This design was run with a modified .lib file in place of the original IHP SG13G2 PDK's. Gate delays, capacitances and power were changed (see the excerpt below), so these are not the results of the original IHP SG13G2. The PDK's .lef, .gds and wire RC files are unchanged.

--- config.mk ---
export PLATFORM = ihp-sg13g2
export DESIGN_NAME = mult32_seq
export DESIGN_NICKNAME = d
export VERILOG_FILES = /design/src/rtl/mult_pkg.sv /design/src/rtl/rca32.sv /design/src/rtl/mult32_seq.sv
export SDC_FILE = /design/constraint.sdc
export NUM_CORES = 1
export LEC_CHECK = 0
export BUFFER_PORTS_ARGS = -buffer_cell sg13g2_buf_2
export CAP_MARGIN = 20
export CORE_MARGIN = 20
export CORE_UTILIZATION = 45
export DETAILED_ROUTE_END_ITERATION = 6
export GPL_ROUTABILITY_DRIVEN = 0
export LIB_FILES = /design/modified/sg13g2_stdcell_typ_1p20V_25C.lib
export PLACE_DENSITY = 0.69
export RECOVER_POWER = 25
export SLEW_MARGIN = 20
export SYNTH_ARGS = -nofsm -noshare
export SYNTH_HDL_FRONTEND = slang
export SYNTH_SLANG_ARGS = --single-unit
--- constraint.sdc ---
create_clock -name clk -period 1.9 [get_ports clk]
set_input_delay 0.19 -clock clk [delete_from_list [all_inputs] [get_ports clk]]
set_output_delay 0.19 -clock clk [all_outputs]
set_load 0.01 [all_outputs]
--- src/rtl/mult_pkg.sv ---
// Shared types and constants for the sequential shift-and-add multiplier.
package mult_pkg;

  typedef enum logic [1:0] {IDLE, BUSY, DONE} mult_state_t;

  localparam int WIDTH = 32;
  localparam int CNT_W = 5;
  localparam logic [CNT_W-1:0] LAST_ITER = 5'd31;

endpackage

--- src/rtl/rca32.sv ---
// 32-bit ripple-carry adder with carry-out and signed-overflow flag.
module rca32 (
  input  logic [31:0] a,
  input  logic [31:0] b,
  input  logic        carry_in,
  output logic [31:0] sum,
  output logic        carry_out,
  output logic        overflow
);

  logic [32:0] carry;

  assign carry[0] = carry_in;

  for (genvar i = 0; i < 32; i++) begin : g_fa
    assign sum[i]       = a[i] ^ b[i] ^ carry[i];
    assign carry[i + 1] = (a[i] & b[i]) | (carry[i] & (a[i] ^ b[i]));
  end

  assign carry_out = carry[32];
  assign overflow  = carry[32] ^ carry[31];

endmodule

--- src/rtl/mult32_seq.sv ---
// Unsigned 32x32->64 multiplier: one partial-product add per clock through a
// single shared rca32, with valid/ready handshakes on both sides.
module mult32_seq #(
  parameter int WIDTH = mult_pkg::WIDTH,
  parameter int CNT_W = $clog2(WIDTH)
) (
  input  logic                 clk,
  input  logic                 rst_n,
  input  logic                 in_valid,
  output logic                 in_ready,
  input  logic [WIDTH-1:0]     a,
  input  logic [WIDTH-1:0]     b,
  output logic                 out_valid,
  input  logic                 out_ready,
  output logic [2*WIDTH-1:0]   product,
  output logic                 hi_nonzero
);
  import mult_pkg::*;

  if (WIDTH != 32) begin : g_width_check
    $error("mult32_seq supports only WIDTH == 32 (fixed by rca32)");
  end

  mult_state_t      state;
  logic [WIDTH-1:0] mcand;
  logic [WIDTH-1:0] acc_hi;
  logic [WIDTH-1:0] acc_lo;
  logic [CNT_W-1:0] cnt;

  logic [WIDTH-1:0] addend;
  logic [WIDTH-1:0] sum;
  logic             carry_out;
  logic             unused_overflow;

  // The multiplier LSB sits at acc_lo[0] and selects this cycle's partial product.
  assign addend = acc_lo[0] ? mcand : '0;

  rca32 u_adder (
    .a        (acc_hi),
    .b        (addend),
    .carry_in (1'b0),
    .sum      (sum),
    .carry_out(carry_out),
    .overflow (unused_overflow)
  );

  always_ff @(posedge clk) begin
    if (!rst_n) begin
      state  <= IDLE;
      mcand  <= '0;
      acc_hi <= '0;
      acc_lo <= '0;
      cnt    <= '0;
    end else begin
      case (state)
        IDLE: begin
          if (in_valid) begin
            mcand  <= a;
            acc_lo <= b;
            acc_hi <= '0;
            cnt    <= '0;
            state  <= BUSY;
          end
        end
        BUSY: begin
          // carry_out becomes the new MSB so acc_hi + mcand never loses bit 32.
          {acc_hi, acc_lo} <= {carry_out, sum, acc_lo[WIDTH-1:1]};
          cnt              <= cnt + 1'b1;
          if (cnt == LAST_ITER) begin
            state <= DONE;
          end
        end
        DONE: begin
          if (out_ready) begin
            state <= IDLE;
          end
        end
        default: state <= IDLE;
      endcase
    end
  end

  assign in_ready   = (state == IDLE);
  assign out_valid  = (state == DONE);
  assign product    = {acc_hi, acc_lo};
  assign hi_nonzero = |acc_hi;

endmodule

--- ihp-sg13g2_excerpts/config.mk ---
# Some lines of ihp-sg13g2/config.mk
# The design's config.mk overrides what is set with ?=.
export DONT_USE_CELLS += \
sg13g2_lgcp_1 \
sg13g2_sighold \
sg13g2_slgcp_1 \
sg13g2_dfrbp_2
export MIN_ROUTING_LAYER    ?= Metal2
export MAX_ROUTING_LAYER    ?= Metal5
--- ihp-sg13g2_excerpts/tech.lef ---
# Some lines of ihp-sg13g2/lef/sg13g2_tech.lef
LAYER Metal2
  TYPE ROUTING ;
  DIRECTION VERTICAL ;
  PITCH 0.48 ;
  WIDTH 0.20 ;
END Metal2
LAYER Metal3
  TYPE ROUTING ;
  DIRECTION HORIZONTAL ;
  PITCH 0.42 ;
  WIDTH 0.20 ;
END Metal3
LAYER Metal4
  TYPE ROUTING ;
  DIRECTION VERTICAL ;
  PITCH 0.48 ;
  WIDTH 0.20 ;
END Metal4
LAYER Metal5
  TYPE ROUTING ;
  DIRECTION HORIZONTAL ;
  PITCH 0.42 ;
  WIDTH 0.20 ;
END Metal5
# Some lines of ihp-sg13g2/lef/sg13g2_stdcell.lef
SITE CoreSite
  CLASS CORE ;
  SIZE 0.48 BY 3.78 ;
END CoreSite
--- ihp-sg13g2_excerpts/setRC.tcl ---
# Some lines of ihp-sg13g2/setRC.tcl
# kohm/um and pF/um, for estimates until the routed wires are extracted.
set_layer_rc -layer Metal2 -resistance 2.53519E-03 -capacitance 1.69121E-04
set_layer_rc -layer Metal3 -resistance 1.54329E-03 -capacitance 1.82832E-04
set_layer_rc -layer Metal4 -resistance 6.31424E-04 -capacitance 1.66454E-04
set_layer_rc -layer Metal5 -resistance 6.84051E-04 -capacitance 8.57431E-05
set_wire_rc -signal -resistance 2.07259E-03 -capacitance 1.73072E-04
set_wire_rc -clock -resistance 2.48603E-03 -capacitance 1.44812E-04
--- ihp-sg13g2_excerpts/modified/cells.lib ---
/* modified .lib: these are not the original PDK's values */
/* An excerpt, not the whole library; the values are the modified ones that the flow read. Cells:
   for some kinds of gate, the type with the most instances after synthesis (run 1). Some cells of
   the worst setup path after layout (run 1) are included. Some of that path's arcs have their delay
   table, with only the index points near the path's slews and loads. Where several tables fit an
   arc's edges, the slowest sets its delay; tables that set no delay on this path are left out.
   Further tables are examples, with their first few index points only. Other cells, attributes and
   tables are omitted. */
/* /design/modified/sg13g2_stdcell_typ_1p20V_25C.lib (modified) */
library (sg13g2_stdcell_typ_1p20V_25C) {
  delay_model : table_lookup;
  capacitive_load_unit (1,pf);
  leakage_power_unit : "1pW";
  time_unit : "1ns";
  voltage_unit : "1V";
  nom_voltage : 1.2;
  power_lut_template (POWER_7x7ds1) {
    variable_1 : input_transition_time;
    variable_2 : total_output_net_capacitance;
  }
  lu_table_template (TIMING_DELAY_7x7ds1) {
    variable_1 : input_net_transition;
    variable_2 : total_output_net_capacitance;
  }
  power_lut_template (passive_POWER_7x1ds1) {
    variable_1 : input_transition_time;
  }
  cell (sg13g2_a21oi_1) {
    area : 9.072;
    cell_leakage_power : 81.2787;
    pin (Y) {
      direction : "output";
      function : "!((A1*A2)+B1)";
      internal_power () {
        related_pin : "B1";
        rise_power (POWER_7x7ds1) {
          index_1 ("0.0186, 0.0966");
          index_2 ("0.001, 0.0234");
          values ( \
            "0.00308669, 0.00370255", \
            "0.00300488, 0.00336001" \
          );
        }
      }
    }
    pin (A1) {
      direction : "input";
      capacitance : 0.00367698;
    }
    pin (A2) {
      direction : "input";
      capacitance : 0.00372038;
    }
    pin (B1) {
      direction : "input";
      capacitance : 0.00351151;
    }
  }
  cell (sg13g2_a22oi_1) {
    area : 10.8486;
    pin (Y) {
      direction : "output";
      function : "!((A1*A2)+(B1*B2))";
      timing () {
        related_pin : "A1";
        timing_sense : negative_unate;
        timing_type : combinational;
        when : "(A2 * B1)";
        cell_rise (TIMING_DELAY_7x7ds1) {
          index_1 ("0.0186, 0.0966");
          index_2 ("0.001, 0.0234");
          values ( \
            "0.0470455, 0.161429", \
            "0.0713644, 0.190405" \
          );
        }
      }
    }
    pin (A1) {
      direction : "input";
      capacitance : 0.0037864;
    }
    pin (A2) {
      direction : "input";
      capacitance : 0.00377674;
    }
    pin (B1) {
      direction : "input";
      capacitance : 0.0037062;
    }
    pin (B2) {
      direction : "input";
      capacitance : 0.00367878;
    }
  }
  cell (sg13g2_and2_1) {
    area : 9.072;
    cell_leakage_power : 149.995;
    pin (X) {
      direction : "output";
      function : "(A*B)";
      timing () {
        related_pin : "A";
        timing_sense : positive_unate;
        timing_type : combinational;
        cell_rise (TIMING_DELAY_7x7ds1) {
          index_1 ("0.0186, 0.0966");
          index_2 ("0.001, 0.0234");
          values ( \
            "0.0470712, 0.0959082", \
            "0.0699259, 0.119454" \
          );
        }
      }
    }
    pin (A) {
      direction : "input";
      capacitance : 0.0033816;
    }
    pin (B) {
      direction : "input";
      capacitance : 0.00337304;
    }
  }
  cell (sg13g2_buf_1) {
    area : 7.2576;
    cell_leakage_power : 69.4997;
    pin (X) {
      direction : "output";
      function : "A";
    }
    pin (A) {
      direction : "input";
      capacitance : 0.00301031;
    }
  }
  cell (sg13g2_buf_8) {
    area : 23.5872;
    pin (X) {
      direction : "output";
      function : "A";
      timing () {
        related_pin : "A";
        timing_sense : positive_unate;
        timing_type : combinational;
        cell_rise (TIMING_DELAY_7x7ds1) {
          index_1 ("0.0186, 0.0966");
          index_2 ("0.001, 0.1872");
          values ( \
            "0.0558704, 0.128711", \
            "0.0936785, 0.167695" \
          );
        }
      }
    }
    pin (A) {
      direction : "input";
      capacitance : 0.0113925;
    }
  }
  cell (sg13g2_dfrbpq_1) {
    area : 48.9888;
    cell_leakage_power : 459.464;
    pin (Q) {
      direction : "output";
      function : "IQ";
    }
    pin (CLK) {
      direction : "input";
      capacitance : 0.00360058;
      internal_power () {
        rise_power (passive_POWER_7x1ds1) {
          index_1 ("0.0186, 0.0966");
          values ( \
            "0.012041, 0.0116199" \
          );
        }
      }
    }
    pin (D) {
      direction : "input";
      capacitance : 0.00184551;
    }
    pin (RESET_B) {
      direction : "input";
      capacitance : 0.00661266;
    }
    ff (IQ,IQN) {
      clear : "RESET_B'";
      clocked_on : "CLK";
      next_state : "D";
    }
  }
  cell (sg13g2_dfrbpq_2) {
    area : 50.8032;
    pin (Q) {
      direction : "output";
      function : "IQ";
      timing () {
        related_pin : "CLK";
        timing_sense : non_unate;
        timing_type : rising_edge;
        cell_rise (TIMING_DELAY_7x7ds1) {
          index_1 ("0.0186, 0.0966");
          index_2 ("0.001, 0.0468");
          values ( \
            "0.144032, 0.205751", \
            "0.176324, 0.238035" \
          );
        }
      }
    }
    pin (CLK) {
      direction : "input";
      capacitance : 0.00361278;
    }
    pin (D) {
      direction : "input";
      capacitance : 0.00185026;
    }
    pin (RESET_B) {
      direction : "input";
      capacitance : 0.00666994;
    }
    ff (IQ,IQN) {
      clear : "RESET_B'";
      clocked_on : "CLK";
      next_state : "D";
    }
  }
  cell (sg13g2_inv_1) {
    area : 5.4432;
    cell_leakage_power : 47.8824;
    pin (Y) {
      direction : "output";
      function : "!(A)";
      timing () {
        related_pin : "A";
        timing_sense : negative_unate;
        timing_type : combinational;
        cell_rise (TIMING_DELAY_7x7ds1) {
          index_1 ("0.0186, 0.0966");
          index_2 ("0.001, 0.0234");
          values ( \
            "0.0141896, 0.0585789", \
            "0.027485, 0.0878915" \
          );
        }
      }
    }
    pin (A) {
      direction : "input";
      capacitance : 0.00369901;
    }
  }
  cell (sg13g2_mux2_1) {
    area : 18.144;
    cell_leakage_power : 219.242;
    pin (X) {
      direction : "output";
      function : "(!S*A0)+(S*A1)";
      timing () {
        related_pin : "A0";
        timing_sense : positive_unate;
        timing_type : combinational;
        cell_rise (TIMING_DELAY_7x7ds1) {
          index_1 ("0.0186, 0.0966");
          index_2 ("0.001, 0.0234");
          values ( \
            "0.0769849, 0.1458", \
            "0.111591, 0.18073" \
          );
        }
      }
    }
    pin (A0) {
      direction : "input";
      capacitance : 0.00358691;
    }
    pin (A1) {
      direction : "input";
      capacitance : 0.00372115;
    }
    pin (S) {
      direction : "input";
      capacitance : 0.0065149;
    }
  }
  cell (sg13g2_nand2_1) {
    area : 7.2576;
    cell_leakage_power : 47.1224;
    pin (Y) {
      direction : "output";
      function : "!(A*B)";
      internal_power () {
        related_pin : "B";
        rise_power (POWER_7x7ds1) {
          index_1 ("0.0186, 0.0966, 0.174");
          index_2 ("0.001, 0.0234, 0.039");
          values ( \
            "0.00314577, 0.0033837, 0.00334389", \
            "0.00289975, 0.00316417, 0.00317255", \
            "0.00308737, 0.00306472, 0.00312456" \
          );
        }
      }
    }
    pin (A) {
      direction : "input";
      capacitance : 0.00357855;
    }
    pin (B) {
      direction : "input";
      capacitance : 0.00369287;
    }
  }
  cell (sg13g2_nand3_1) {
    area : 9.072;
    pin (Y) {
      direction : "output";
      function : "!(A*B*C)";
      timing () {
        related_pin : "B";
        timing_sense : negative_unate;
        timing_type : combinational;
        cell_rise (TIMING_DELAY_7x7ds1) {
          index_1 ("0.0186, 0.0966");
          index_2 ("0.001, 0.0234, 0.039");
          values ( \
            "0.0354446, 0.111714, 0.163706", \
            "0.0684564, 0.163708, 0.217104" \
          );
        }
      }
    }
    pin (A) {
      direction : "input";
      capacitance : 0.00357091;
    }
    pin (B) {
      direction : "input";
      capacitance : 0.00373177;
    }
    pin (C) {
      direction : "input";
      capacitance : 0.00369417;
    }
  }
  cell (sg13g2_nor2_1) {
    area : 7.2576;
    cell_leakage_power : 53.9003;
    pin (Y) {
      direction : "output";
      function : "!(A+B)";
      timing () {
        related_pin : "A";
        timing_sense : negative_unate;
        timing_type : combinational;
        cell_rise (TIMING_DELAY_7x7ds1) {
          index_1 ("0.0186, 0.0966, 0.174");
          index_2 ("0.001, 0.0234, 0.039");
          values ( \
            "0.0465622, 0.191938, 0.291593", \
            "0.0728278, 0.226484, 0.326474", \
            "0.0870995, 0.256628, 0.357893" \
          );
        }
      }
    }
    pin (A) {
      direction : "input";
      capacitance : 0.00374004;
    }
    pin (B) {
      direction : "input";
      capacitance : 0.00359044;
    }
  }
  cell (sg13g2_o21ai_1) {
    area : 9.072;
    cell_leakage_power : 69.652;
    pin (Y) {
      direction : "output";
      function : "!((A1+A2)*B1)";
      timing () {
        related_pin : "A2";
        timing_sense : negative_unate;
        timing_type : combinational;
        cell_rise (TIMING_DELAY_7x7ds1) {
          index_1 ("0.0186, 0.0966");
          index_2 ("0.001, 0.0234");
          values ( \
            "0.0415235, 0.153618", \
            "0.0624072, 0.178914" \
          );
        }
      }
    }
    pin (A1) {
      direction : "input";
      capacitance : 0.00354013;
    }
    pin (A2) {
      direction : "input";
      capacitance : 0.00350763;
    }
    pin (B1) {
      direction : "input";
      capacitance : 0.00337011;
    }
  }
  cell (sg13g2_or2_1) {
    area : 9.072;
    cell_leakage_power : 121.789;
    pin (X) {
      direction : "output";
      function : "(A+B)";
    }
    pin (A) {
      direction : "input";
      capacitance : 0.00298719;
    }
    pin (B) {
      direction : "input";
      capacitance : 0.00277952;
    }
  }
  cell (sg13g2_or3_2) {
    area : 14.5152;
    pin (X) {
      direction : "output";
      function : "(A+B+C)";
      timing () {
        related_pin : "B";
        timing_sense : positive_unate;
        timing_type : combinational;
        cell_fall (TIMING_DELAY_7x7ds1) {
          index_1 ("0.0186, 0.0966");
          index_2 ("0.001, 0.0468");
          values ( \
            "0.159007, 0.248132", \
            "0.187131, 0.276578" \
          );
        }
      }
    }
    pin (A) {
      direction : "input";
      capacitance : 0.00312868;
    }
    pin (B) {
      direction : "input";
      capacitance : 0.00305106;
    }
    pin (C) {
      direction : "input";
      capacitance : 0.00290002;
    }
  }
  cell (sg13g2_tiehi) {
    area : 7.2576;
    cell_leakage_power : 62.1307;
    pin (L_HI) {
      direction : "output";
      function : "1";
    }
  }
  cell (sg13g2_xnor2_1) {
    area : 14.5152;
    cell_leakage_power : 118.808;
    pin (Y) {
      direction : "output";
      function : "!(A^B)";
      timing () {
        related_pin : "B";
        timing_sense : positive_unate;
        timing_type : combinational;
        when : "A";
        cell_fall (TIMING_DELAY_7x7ds1) {
          index_1 ("0.0186, 0.0966, 0.174");
          index_2 ("0.001, 0.0234, 0.039");
          values ( \
            "0.0733787, 0.166454, 0.231348", \
            "0.106037, 0.201573, 0.266692", \
            "0.127243, 0.223959, 0.289056" \
          );
        }
      }
    }
    pin (A) {
      direction : "input";
      capacitance : 0.00612775;
    }
    pin (B) {
      direction : "input";
      capacitance : 0.00554626;
    }
  }
}
The following results are with the modified .lib, not the original.
# Yosys cells after proc, flatten, opt, wreduce, memory -nomap -nowiden
# Cells that the tools add are included.
totals:
  ff_bits: 103
  input_bits: 68
  output_inout_bits: 67
  word_cells: 186
op_classes:
  addsub: 1
  eq_ne: 6
  n_mux: 11
  bitwise: 157
  reduce_logical: 6
ops:
  columns: ["op", "count"]
  rows:
  - ["32-bit one-hot mux with 2 select lines", 2]
  - ["32-bit 2-to-1 mux", 3]
  - ["1-bit bitwise AND", 63]
  - ["1-bit bitwise XOR", 63]
  - ["32-bit OR reduction", 1]
  - ["1-bit bitwise OR", 31]
  - ["5-bit one-hot mux with 2 select lines", 1]
  - ["2-bit 2-to-1 mux", 3]
  - ["2-bit one-hot mux with 3 select lines", 1]
  - ["5-bit by 1-bit adder with 5-bit output, second input constant", 1]
  - ["5-bit == test, second input constant", 1]
  - ["5-bit 2-to-1 mux", 1]
  - ["2-bit inequality test, second input constant", 2]
  - ["2-bit AND reduction", 2]
  - ["3-bit AND reduction", 1]
  - ["2-bit by 1-bit == test with 1-bit output, second input constant", 1]
  - ["2-bit == test, second input constant", 1]
  - ["2-bit zero test", 1]
  - ["2-bit by 1-bit inequality test with 1-bit output, second input constant", 1]
  - ["2-bit nonzero test", 1]

# Depth between registers and ports, before layout
# Gate-level depths: netlist (run 1).
logic_depth:
  word_depth: 65
  depth_mapped: 15
  ltp_nobuf: 12

# Modules after synthesis
# From an unflattened synthesis (run 1), not the netlist that was laid out.
unflattened:
  hier_cells: 796
  hier_area_um2: 11848.2
modules_own_cells:
  columns: ["module", "instances", "cells_per_inst", "area_each_um2", "seq_area_each_um2"]
  rows:
  - ["mult32_seq", 1, 525, 9063.4, 5045.8]
  - ["rca32", 1, 271, 2784.8, 0.0]

# Least setup slack after synthesis (run 1)
# OpenSTA, ideal clock, no wires.
synth_path:
  path_type: "register to register"
  start: "register acc_hi[9]"
  end: "register acc_hi[20]"
  setup_ns: 0.110
  arrival_time_ns: 1.800
  t_required_ns: 1.790
  slack_ns: -0.009
  stages_incl_launch_ff: 14
  n_path_buf: 1
  synth_period_minus_slack_ns: 1.909
  cell_sequence: "dfrbpq_1 -> nor2_2 -> a221oi_1 -> buf_4 -> and2_1 -> a221oi_1 -> o21ai_1 -> nand4_1 -> nand3_1 -> a21oi_2 -> mux2_1 -> nand4_1 -> xnor2_1 -> o21ai_1"
synth_between:
  elab_chain_len: 27
  elab_cells_between_ends: 28
  cone_classes: "mux: 1; bitwise: 27"
synth_rtl:
  columns: ["element", "line", "source"]
  rows:
  - ["start: declaration", "mult32_seq.sv:26", "logic [WIDTH-1:0] acc_hi;"]
  - ["start signal: assignment", "mult32_seq.sv:67", "{acc_hi, acc_lo} <= {carry_out, sum, acc_lo[WIDTH-1:1]};"]
  - ["1-bit bitwise XOR", "rca32.sv:17", "assign carry[i + 1] = (a[i] & b[i]) | (carry[i] & (a[i] ^ b[i]));"]
  - ["1-bit bitwise AND", "rca32.sv:17", null]
  - ["1-bit bitwise OR *", "rca32.sv:17", null]
  - ["1-bit bitwise AND *", "rca32.sv:17", null]
  - ["1-bit bitwise OR *", "rca32.sv:17", null]
  - ["1-bit bitwise AND *", "rca32.sv:17", null]
  - ["1-bit bitwise OR *", "rca32.sv:17", null]
  - ["1-bit bitwise AND *", "rca32.sv:17", null]
  - ["[11 not listed]", null, null]
  - ["1-bit bitwise AND *", "rca32.sv:17", null]
  - ["1-bit bitwise OR *", "rca32.sv:17", null]
  - ["1-bit bitwise AND *", "rca32.sv:17", null]
  - ["1-bit bitwise OR *", "rca32.sv:17", null]
  - ["1-bit bitwise AND *", "rca32.sv:17", null]
  - ["1-bit bitwise OR *", "rca32.sv:17", null]
  - ["1-bit bitwise XOR *", "rca32.sv:16", "assign sum[i] = a[i] ^ b[i] ^ carry[i];"]
  - ["32-bit one-hot mux with 2 select lines *", "mult32_seq.sv:55", "case (state)"]
# Every way passes the cells marked *; elsewhere a longest branch is shown, timed or not.
# A chain may end at the register's enable or synchronous reset.

# Final worst setup path (run 1)
layout_path:
  start: "register acc_lo[0]"
  end: "register acc_hi[25]"
layout_between:
  elab_chain_len: 54
  elab_cells_between_ends: 105
  cone_classes: "mux: 2; bitwise: 103"
layout_rtl:
  columns: ["element", "line", "source"]
  rows:
  - ["start: declaration", "mult32_seq.sv:27", "logic [WIDTH-1:0] acc_lo;"]
  - ["start signal: assignment", "mult32_seq.sv:67", null]
  - ["32-bit 2-to-1 mux *", "mult32_seq.sv:36", "assign addend = acc_lo[0] ? mcand : '0;"]
  - ["1-bit bitwise AND / 1-bit bitwise XOR (equally long branches)", "rca32.sv:17", null]
  - ["1-bit bitwise AND", "rca32.sv:17", null]
  - ["1-bit bitwise OR", "rca32.sv:17", null]
  - ["1-bit bitwise AND", "rca32.sv:17", null]
  - ["1-bit bitwise OR", "rca32.sv:17", null]
  - ["1-bit bitwise AND", "rca32.sv:17", null]
  - ["1-bit bitwise OR", "rca32.sv:17", null]
  - ["[38 not listed]", null, null]
  - ["1-bit bitwise AND", "rca32.sv:17", null]
  - ["1-bit bitwise OR", "rca32.sv:17", null]
  - ["1-bit bitwise AND", "rca32.sv:17", null]
  - ["1-bit bitwise OR", "rca32.sv:17", null]
  - ["1-bit bitwise AND", "rca32.sv:17", null]
  - ["1-bit bitwise OR", "rca32.sv:17", null]
  - ["1-bit bitwise XOR *", "rca32.sv:16", null]
  - ["32-bit one-hot mux with 2 select lines *", "mult32_seq.sv:55", null]
# Marks and branches as above.

# The excerpt's cells in the synthesized netlist (run 1)
synth_cell_usage:
  columns: ["cell", "count", "total_area_um2"]
  rows:
  - ["nand2_1", 142, 1030.6]
  - ["a21oi_1", 113, 1025.1]
  - ["dfrbpq_1", 103, 5045.8]
  - ["o21ai_1", 100, 907.2]
  - ["nor2_1", 87, 631.4]
  - ["a22oi_1", 63, 683.5]
  - ["buf_1", 60, 435.5]
  - ["xnor2_1", 43, 624.2]
  - ["inv_1", 26, 141.5]
  - ["nand3_1", 21, 190.5]
  - ["and2_1", 16, 145.2]
  - ["or2_1", 4, 36.3]
  - ["buf_8", 3, 70.8]
  - ["mux2_1", 3, 54.4]
  - ["or3_2", 1, 14.5]
  - ["tiehi", 1, 7.3]
  - ["types not in the excerpt (22)", 128, 1560.4]
  - ["total", 914, 12604.1]

# Slew, load and delay along the final worst setup path (run 1)
# Loads are pin plus wire capacitance. Wire resistance can move a delay away from a plain table lookup.
layout_launch:
  path_type: "register to register"
  launch_clk_at_ns: 0.3341
layout_path_arcs:
  columns: ["cell", "pins", "edges", "wire_delay_in_ns", "input_transition_ns", "fanout", "load_pF", "cell_delay_ns"]
  rows:
  - ["dfrbpq_2", "CLK -> Q", "rise -> rise", 0.0000, 0.0350, 2, 0.0245, 0.1824]
  - ["buf_8", "A -> X", "rise -> rise", 0.0001, 0.0527, 7, 0.0615, 0.0956]
  - ["buf_8", "A -> X", "rise -> rise", 0.0015, 0.0435, 2, 0.0119, 0.0722]
  - ["nand2_2", "B -> Y", "rise -> fall", 0.0000, 0.0206, 2, 0.0083, 0.0601]
  - ["a22oi_1", "A1 -> Y", "fall -> rise", 0.0001, 0.0588, 2, 0.0126, 0.1198]
  - ["nand4_1", "B -> Y", "rise -> fall", 0.0001, 0.1227, 2, 0.0086, 0.2001]
  - ["a21o_1", "B1 -> X", "fall -> fall", 0.0001, 0.1615, 2, 0.0118, 0.1517]
  - ["or3_2", "B -> X", "fall -> fall", 0.0001, 0.0473, 2, 0.0094, 0.1856]
  - ["a21o_1", "A1 -> X", "fall -> fall", 0.0001, 0.0497, 2, 0.0088, 0.1098]
  - ["buf_1", "A -> X", "fall -> fall", 0.0001, 0.0379, 1, 0.0044, 0.0691]
  - ["nand3_1", "B -> Y", "fall -> rise", 0.0000, 0.0239, 4, 0.0192, 0.1007]
  - ["buf_1", "A -> X", "rise -> rise", 0.0004, 0.1130, 1, 0.0076, 0.1071]
  - ["a21oi_2", "A1 -> Y", "rise -> fall", 0.0001, 0.0427, 1, 0.0073, 0.0510]
  - ["a221oi_1", "B2 -> Y", "fall -> rise", 0.0001, 0.0461, 1, 0.0070, 0.1486]
  - ["o21ai_1", "A1 -> Y", "rise -> fall", 0.0001, 0.1326, 1, 0.0065, 0.0765]
  - ["xnor2_1", "B -> Y", "fall -> fall", 0.0001, 0.0474, 1, 0.0043, 0.0992]
  - ["o21ai_1", "A2 -> Y", "fall -> rise", 0.0000, 0.0548, 1, 0.0025, 0.0588]
layout_capture:
  arrival_time_ns: 2.2254
  t_required_ns: 2.1511
  slack_ns: -0.0743

The following results are with the modified .lib, not the original.
==> results of run 1 <==
-- through the flow --
step | instances | util [%] | instance area (sq um) | TNS, ns | setup slack, ns
global placement | 1238 | 55.7 | 15100 | -0.122 | -0.0511
finish | 1318 | 61.4 | 16700 | -0.233 | -0.0743
CTS | 1301 | 60.3 | 16400 | -0.0990 | -0.0369
floorplan | 1016 | - | 13300 | 0 | 0.0179
detailed placement | 1238 | 55.7 | 15100 | -0.464 | -0.100
global route | 1318 | 61.4 | 16700 | -1.32 | -0.205
-- cell usage after synthesis (all sizes together) (11+ instances only) --
cell / instances / share of area, %
nor4: 11 / 0.95
o21ai: 100 / 7.2
and2: 16 / 1.2
nand2b: 13 / 0.94
dfrbpq: 103 / 40
nand3: 21 / 1.5
xnor2: 43 / 5.0
a21oi: 116 / 8.5
a21o: 12 / 1.2
nand2: 143 / 8.3
a22oi: 63 / 5.4
nor2: 91 / 5.4
buf: 80 / 5.8
a221oi: 12 / 1.4
inv: 28 / 1.4
-- metal layers --
layer / GRT usage (%) / vias to the layer above / share of wire [%]
Metal3: 15.1 / 148 / 45
Metal5: 0 / - / 0.0068
Metal4: 0.0731 / 2 / 2.5
Metal1: - / 3954 / -
Metal2: 22.0 / 3201 / 53
-- how the worst max path moves through the flow --
stage	cells after the start	to	start	slack (ns)
floorplan	14	acc_hi[28]$_SDFFE_PN0P_	acc_lo[0]$_SDFFE_PN0P_	0.02
global placement	16	acc_hi[27]$_SDFFE_PN0P_	acc_lo[0]$_SDFFE_PN0P_	-0.05
detailed placement	14	acc_hi[20]$_SDFFE_PN0P_	acc_lo[0]$_SDFFE_PN0P_	-0.10
CTS	16	acc_hi[27]$_SDFFE_PN0P_	acc_lo[0]$_SDFFE_PN0P_	-0.04
global route	15	acc_hi[28]$_SDFFE_PN0P_	acc_lo[0]$_SDFFE_PN0P_	-0.20
finish	16	acc_hi[25]$_SDFFE_PN0P_	acc_lo[0]$_SDFFE_PN0P_	-0.07
-- state kept, by name (all words and copies together) (netlist names) --
register	count
acc_lo	32
state	2
mcand	32
acc_hi	32
cnt	5
-- kinds of logic after synthesis --
logic type,share of synthesized area [%]
compound gates,23.7
buf+inv,7.24
flops,40.0
simple gates,22.4
mux,0.432
other cells,0.0576
xor+xnor,6.10
-- timing repair --
item | in CTS | in global routing
cloned | 0 | 0
hold endpoints to repair | 15 | 10
hold buffers | 15 | 10
pin swaps | 15 | 27
setup buffers | 16 | 12
endpoints found under the setup margin | 7 | 15
resized for setup | 8 | 23
-- worst register-to-register path, delay by kind of cell, from the launching register on --
family | cells | stage delay, ns
compound gates | 7 | 0.72
simple gates | 4 | 0.55
buf+inv | 4 | 0.35
flops | 1 | 0.18
xor+xnor | 1 | 0.10
-- power breakdown --
part / switching, uW / total, uW / internal (uW)
Combinational: 355 / 742 / 388
Clock: 809 / 3180 / 2370
Sequential: 80.3 / 3410 / 3330
Total: 1240 / 7330 / 6090
-- area by class of cell --
class                           instances  area, sq um
Timing Repair Buffer                  350         3130
Inverter                               28          178
Fill cell                            1553        10500
Sequential cell                       103         5050
Clock buffer                           23          793
Clock inverter                          9         49.0
Multi-Input combinational cell        702         6720
Tie cell                              103          748
==> run metrics, run 1 <==
WHS=0.0227 ns; Worst setup SP type=flip-flop; DRC viols=0; Synth Cell Area=0.0126 sq mm; post-route clock period utilization=104%; Die Area=0.0430 sq mm; Post-Route Skew=0.0227 ns; Syn Inst Count=914; core footprint=0.0272 sq mm; Starting DRT DRC Count=347; Starting Density=46.4%; Clk pin slew, worst setup/hold paths=0.03 ns; CTS tree=done; Total Nets Final=1373; Metal3 wire len=13200 um; Max rail drop VDD=7370 uV; end of the worst register-to-register path=acc_hi[25]$_SDFFE_PN0P_; status=complete, but fails checks; vias=7305; worst slew pin tran=0.521 ns; Hold Path Sink=mcand[8]$_SDFFE_PN0P_; Critical-path top delay cell=nand4_1; Worst Setup Path Type=flip-flop to flip-flop; HP Start=a[8]; drt total wl=29500 um; slowest stage delay, CP=0.20 ns; Inserted Clock Buffers=17; sequential-to-total area share from yosys stat=40.0%; fin. max-slew vios=0; CP delay by family, top=compound AO/OA/AOI/OAI gates; per-cell routed wire length=22.4 um; Syn Area/Cell=13.8 sq um; CP Data Arrival Time=2.23 ns; Clock Latency Late Sink=0.36 ns; vias in the first global route=7383; Lkg Pwr=0.705 uW; DR vias/cell=5.54; Clock Sinks=103; initial antenna violation count=0; most frequent cells in the layout=buf_1, nand2_1, buf_2; worst min-delay path class=input port to flip-flop; dominant synthesized flop cell=dfrbpq_1; CP bufs+invs=4; Critical Path End Type=flip-flop; Finish-stage setup viols=7; Data required, critical path=2.15 ns; synthesis-stage register bit count=103; GRT overflow=0; post-detail-place hpwl=23100 um; Metal4 wire len=734 um; fmax=0.506 GHz; Die Y=207 um; Max Buffers Root-to-Sink=2; PortBufs=134; io pins=135; WL Metal2=15600 um; worst relative slew slack=79.2%; total power=7330 uW; FF-to-FF setup slack=-0.07 ns; pwr/cell area=440 mW/mm^2; max-fanout violation count=1; Ys Warns=1; post-route setup slack=-0.0743 ns; worst hold stages=3; Final ANT Viol Nets=0; Pre-Repair DR Iteration Count=5; largest net degree at the start of global routing=17; maxcap violations=0; min cycle time layout=1.97 ns; tap cells=0; failing checks=fanout limit, setup timing; DIE WIDTH=207 um; critical-path cell list=buf_8, buf_8, nand2_2, a22oi_1, nand4_1, a21o_1, or3_2, a21o_1, buf_1, nand3_1, buf_1, a21oi_2, a221oi_1, o21ai_1, xnor2_1, o21ai_1; synthesis-to-layout area growth=32.2%; unrepaired setup endpoints after global routing=yes; r2r startpoint=acc_lo[0]$_SDFFE_PN0P_; reg2reg path depth=16; share of cells above drive strength 1=13.1%; first-pass GRT wire length=46000 um; Root Driver=buf_8; Cell variety after synth=38; H-tree lvl count=4; commonest non-fill, non-tap cell in the layout=buf_1; n_diodes=0; final hold violation count=0; # rows=43; Critical Path Fanout Max=7; total track usage=9.11%
No activity file was read; power rests on OpenSTA's default activity.
==> run 2: changes to the inputs <==
PLACE_DENSITY = 0.67   (was 0.69)
clock period = 2.36 ns   (was 1.9 ns; I/O delays follow)
The following results are with the modified .lib, not the original.
==> run 2 against run 1 <==
Net effect:
- the run ends with fanout limit unresolved
- cell count shrank 10%
- via count decreased by 6.1%
- core utilization shrank 5.3 points
- sequential share of layout area rose by 2.8 points
- hold slack gained 0.032 ns
- maximum frequency down 7.6%
- critical path depth decreased by 3
- power down 22%
- register-to-register slack improved by 0.30 ns
- non-clock buffer count down 127
- critical path type unchanged
==> run metrics, run 2 (synthesized netlist as in run 1, its figures left out) <==
status=complete, but fails checks; failing checks=fanout limit; Critical Path End Type=flip-flop; internal power=4770 uW; DP Worst Slack=0.241 ns; Critical Path Fanout Max=8; Lkg Pwr=0.795 uW; setup TNS=0 ns; DR vias/cell=5.79; min cycle time layout=2.14 ns; H-tree lvl count=4; Seq pwr share=48.0%; most frequent cells in the layout=nand2_1, buf_1, a21oi_1; Max Buffers Root-to-Sink=2; tap cells=0; Post-Route Skew=0.0184 ns; core footprint=0.0272 sq mm; Worst Setup SP=acc_lo[0]$_SDFFE_PN0P_; fin. max-slew vios=0; Psw=968 uW; # rows=43; Total Nets Final=1246; CP Data Arrival Time=2.37 ns; vias=6860; Root Driver=buf_8; Clk pin slew, worst setup/hold paths=0.03 ns; final hold violation count=0; CTS tree=done; initial antenna violation count=0; io pins=135; per-cell routed wire length=23.2 um; Largest regs=acc_hi: 32 flops, acc_lo: 32 flops, mcand: 32 flops; Die Area=0.0430 sq mm; post-route setup slack=0.223 ns; post-detail-place hpwl=22000 um; first-pass GRT wire length=43400 um; PortBufs=134; switch share=16.9%; pwr/cell area=376 mW/mm^2; Die Y=207 um; Resized Gates After CTS=0; largest net degree at the start of global routing=17; synthesis-to-layout area growth=20.9%; Clock Sinks=103; post-route clock period utilization=90.5%; vias in the first global route=6876; commonest non-fill, non-tap cell in the layout=nand2_1; Clock Latency Late Sink=0.36 ns; Clock Power Share=43.5%; worst slew pin tran=0.554 ns; Inserted Clock Buffers=17; Pre-Repair DR Iteration Count=4; combinational power share=8.5%; worst min-delay path class=input port to flip-flop; Worst Setup Path Type=flip-flop to flip-flop; Worst setup SP type=flip-flop; Finish-stage setup viols=0; setup bufs post-CTS=0; HP Start=a[29]; Starting DRT DRC Count=276; worst relative slew slack=77.9%; GRT overflow=0; Max rail drop VDD=6790 uV; share of cells above drive strength 1=11.1%; Final ANT Viol Nets=0; DRC viols=0; n_diodes=0; maxcap violations=0; drt total wl=27500 um; Starting Density=46.4%; fmax=0.468 GHz; total track usage=8.61%; unrepaired setup endpoints after global routing=no; r2r startpoint=acc_lo[0]$_SDFFE_PN0P_; DIE WIDTH=207 um; max-fanout violation count=1; Data required, critical path=2.59 ns
==> run 2: what timing repair did <==
| action | 4_1_cts | 5_1_grt |
|---|---|---|
| endpoints found under the hold margin | 0 | 1 |
| hold buffers | 0 | 1 |
| setup endpoints to repair | 0 | 0 |
==> run 2: cell type report <==
cell class	instances	area [sq um]
Clock buffer	17	749
Clock inverter	9	49.0
Fill cell	1607	11900
Inverter	28	178
Multi-Input combinational cell	702	6640
Sequential cell	103	5050
Tie cell	103	748
Timing Repair Buffer	223	1830
==> run 2: routing by layer <==
metal   GRT usage (%)  up-vias  wire [um]
Metal1              -     3678          -
Metal2           20.7     3029      13800
Metal3           14.4      153      13000
Metal4              0        0        766
Metal5              0        -          0
==> run 2: critical path: stages, from the launching register on <==
cell	delay [ns]
dfrbpq_1	0.21
buf_4	0.17
inv_8	0.03
a221oi_1	0.17
and4_1	0.17
a22oi_1	0.16
o21ai_1	0.12
nand4_1	0.28
nand3_1	0.13
a21oi_2	0.11
mux2_1	0.16
nand4_1	0.13
xnor2_1	0.13
o21ai_1	0.06
==> run 2: worst paths after layout <==
check | slack (ns) | cells after the start | endpoint
setup / recovery | 0.22 | 13 | acc_hi[20]$_SDFFE_PN0P_
hold / removal | 0.05 | 3 | mcand[29]$_SDFFE_PN0P_
setup reg to reg | 0.22 | 13 | acc_hi[20]$_SDFFE_PN0P_
hold reg to reg | 0.28 | 2 | cnt[1]$_SDFFE_PN0P_
==> run 2: power groups by stage <==
stage          sequential, uW  combinational, uW  clock (uW)
2_1_floorplan            2760                330           0
3_3_place_gp             2780                498           0
3_5_place_dp             2780                500           0
4_1_cts                  2750                502        2530
5_1_grt                  2760                538        2610
6_report                 2750                490        2490
==> run 2: per-stage QoR <==
stage / util, % / area (sq um) / total power, uW / hold slack, ns / instances
2_1_floorplan: - / 13300 / 3090 / 0.255 / 1016
3_3_place_gp: 53.4 / 14500 / 3280 / 0.272 / 1158
5_1_grt: 56.1 / 15200 / 5910 / 0.00637 / 1185
4_1_cts: 56.3 / 15300 / 5790 / 0.0285 / 1184
3_5_place_dp: 53.4 / 14500 / 3280 / 0.276 / 1158
6_report: 56.1 / 15200 / 5740 / 0.0549 / 1185
==> run 3: changes to the inputs <==
CAP_MARGIN = default   (was 20)
CTS_BUF_LIST = sg13g2_buf_2 sg13g2_buf_4 sg13g2_buf_8   (was default)
The following results are with the modified .lib, not the original.
==> run 3 against run 2 <==
Net effect:
- power decreased by 18%
- first-iteration DRC count grew 19%
- non-clock buffer count is 1 lower
- die area unchanged
- global-route usage unchanged
- largest power group unchanged
- the run still ends with fanout limit unresolved
- maximum frequency is 0.77% higher
- sequential power barely moved
- worst setup slack gained 0.016 ns
==> run metrics, run 3 (synthesized netlist as in run 1, its figures left out) <==
largest net degree at the start of global routing=17; Final ANT Viol Nets=0; Critical-path top delay cell=dfrbpq_1; Finish-stage setup viols=0; Post-Route Skew=0.0131 ns; DIE WIDTH=207 um; Resized Gates After CTS=0; fin util=54.8%; placed cells=1158; Critical Path End Type=flip-flop; total power=4730 uW; Pre-Repair DR Iteration Count=4; PortBufs=134; most frequent CP cell=o21ai_1; min cycle time layout=2.12 ns; maxcap violations=0; Fill cells=1645; fmax=0.472 GHz; unrepaired setup endpoints after global routing=no; CTS tree=done; DRC viols=0; commonest non-fill, non-tap cell in the layout=nand2_1; crit path to=acc_hi[28]$_SDFFE_PN0P_; Root Driver=buf_8; end of the worst register-to-register path=acc_hi[28]$_SDFFE_PN0P_; total track usage=8.61%; per-cell routed wire length=23.3 um; status=complete, but fails checks; tap cells=0; Largest regs=acc_hi: 32 flops, acc_lo: 32 flops, mcand: 32 flops; Clock Sinks=103; Metal3 wire len=13000 um; Inserted Clock Buffers=17; post-detail-place hpwl=22000 um; io pins=135; initial antenna violation count=0; final hold violation count=0; most frequent cells in the layout=nand2_1, buf_1, a21oi_1; n_diodes=0; share of cells above drive strength 1=11.1%; GRT overflow=0; Critical Path Fanout Max=8; drt total wl=27500 um; fin. max-slew vios=0; Starting DRT DRC Count=328; Data required, critical path=2.52 ns; setup bufs post-CTS=0; WHS=0.122 ns; worst slew pin tran=0.552 ns; slowest stage delay, CP=0.21 ns; post-route clock period utilization=89.8%; first-pass GRT wire length=43400 um; # rows=43; Starting Density=46.4%; Die Area=0.0430 sq mm; Lkg Pwr=0.810 uW; Clk pin slew, worst setup/hold paths=0.04 ns; failing checks=fanout limit; max-fanout violation count=1; Cell Count, Final, Fillers Out=1184; Total Nets Final=1245; worst relative slew slack=78.0%; pwr/cell area=318 mW/mm^2; CP Data Arrival Time=2.28 ns; r2r startpoint=acc_lo[0]$_SDFFE_PN0P_; hold buffers post-CTS=0; worst min-delay path class=input port to flip-flop; Metal4 wire len=477 um; reg2reg path depth=14; setup TNS=0 ns; area of the multi-input gates=0.00664 sq mm; core footprint=0.0272 sq mm; synthesis-to-layout area growth=18.0%; worst hold stages=2; DR vias/cell=5.75; Clock Latency Late Sink=0.27 ns; Worst Setup SP=acc_lo[0]$_SDFFE_PN0P_; vias=6805; WL Metal2=14100 um; Max Buffers Root-to-Sink=2; vias in the first global route=6862; FF-to-FF setup slack=0.24 ns; Sequential cell area=0.00505 sq mm; Die Y=207 um; H-tree lvl count=4; Max rail drop VDD=4730 uV; Worst setup SP type=flip-flop; critical-path cell list=buf_4, inv_8, buf_1, nor2_1, nand2_1, a21o_1, nor3_2, o21ai_1, nand3_1, a221oi_1, nor2_2, mux2_1, xnor2_1, o21ai_1; Worst Setup Path Type=flip-flop to flip-flop
## run 3: changes by cell type in the layout (fill, tap and decap cells not counted), sizes merged
cell and delta:
dlygate4sd3 -1
## run 3: layout make-up
| cell class | count | area share (%) |
|---|---|---|
| clock inverters | 9 | 0.329 |
| flip-flops and latches | 103 | 33.9 |
| clock buffers | 17 | 2.70 |
| tie cells | 103 | 5.02 |
| multi-input cells | 702 | 44.6 |
| repair buffers | 222 | 12.2 |
| inverters | 28 | 1.20 |
## run 3: worst min-delay path by stage
| stage | startpoint | end |
|---|---|---|
| floorplan | cnt[1]$_SDFFE_PN0P_ | cnt[1]$_SDFFE_PN0P_ |
| global placement | cnt[1]$_SDFFE_PN0P_ | cnt[1]$_SDFFE_PN0P_ |
| detailed placement | cnt[1]$_SDFFE_PN0P_ | cnt[1]$_SDFFE_PN0P_ |
| CTS | rst_n | state[0]$_SDFFE_PN0P_ |
| global route | rst_n | state[0]$_SDFFE_PN0P_ |
| finish | rst_n | state[0]$_SDFFE_PN0P_ |
## run 3: power breakdown
group	internal, uW	total (uW)	switching [uW]
registers	2680	2750	71.5
logic	228	488	260
clock network	962	1490	525
## run 3: routing by layer
layer	GRT usage, %	share of wire, %	up-vias
Metal1	-	-	3678
Metal3	14.5	47	91
Metal2	20.6	51	3036
Metal5	0	0	-
Metal4	0	1.7	0
## run 3: critical path, delay by kind of cell (launching register included)
family          cells  cell delay, ns
mux                 1            0.18
buf+inv             3            0.35
compound gates      4            0.41
simple gates        5            0.75
flops               1            0.21
xor+xnor            1            0.10
## run 3: through the flow
stage          instance area (sq um)  setup slack (ns)
6_report                       14900             0.240
5_1_grt                        14900            0.0182
4_1_cts                        14900             0.225
3_5_place_dp                   14500             0.241
3_3_place_gp                   14500             0.299
2_1_floorplan                  13300             0.451
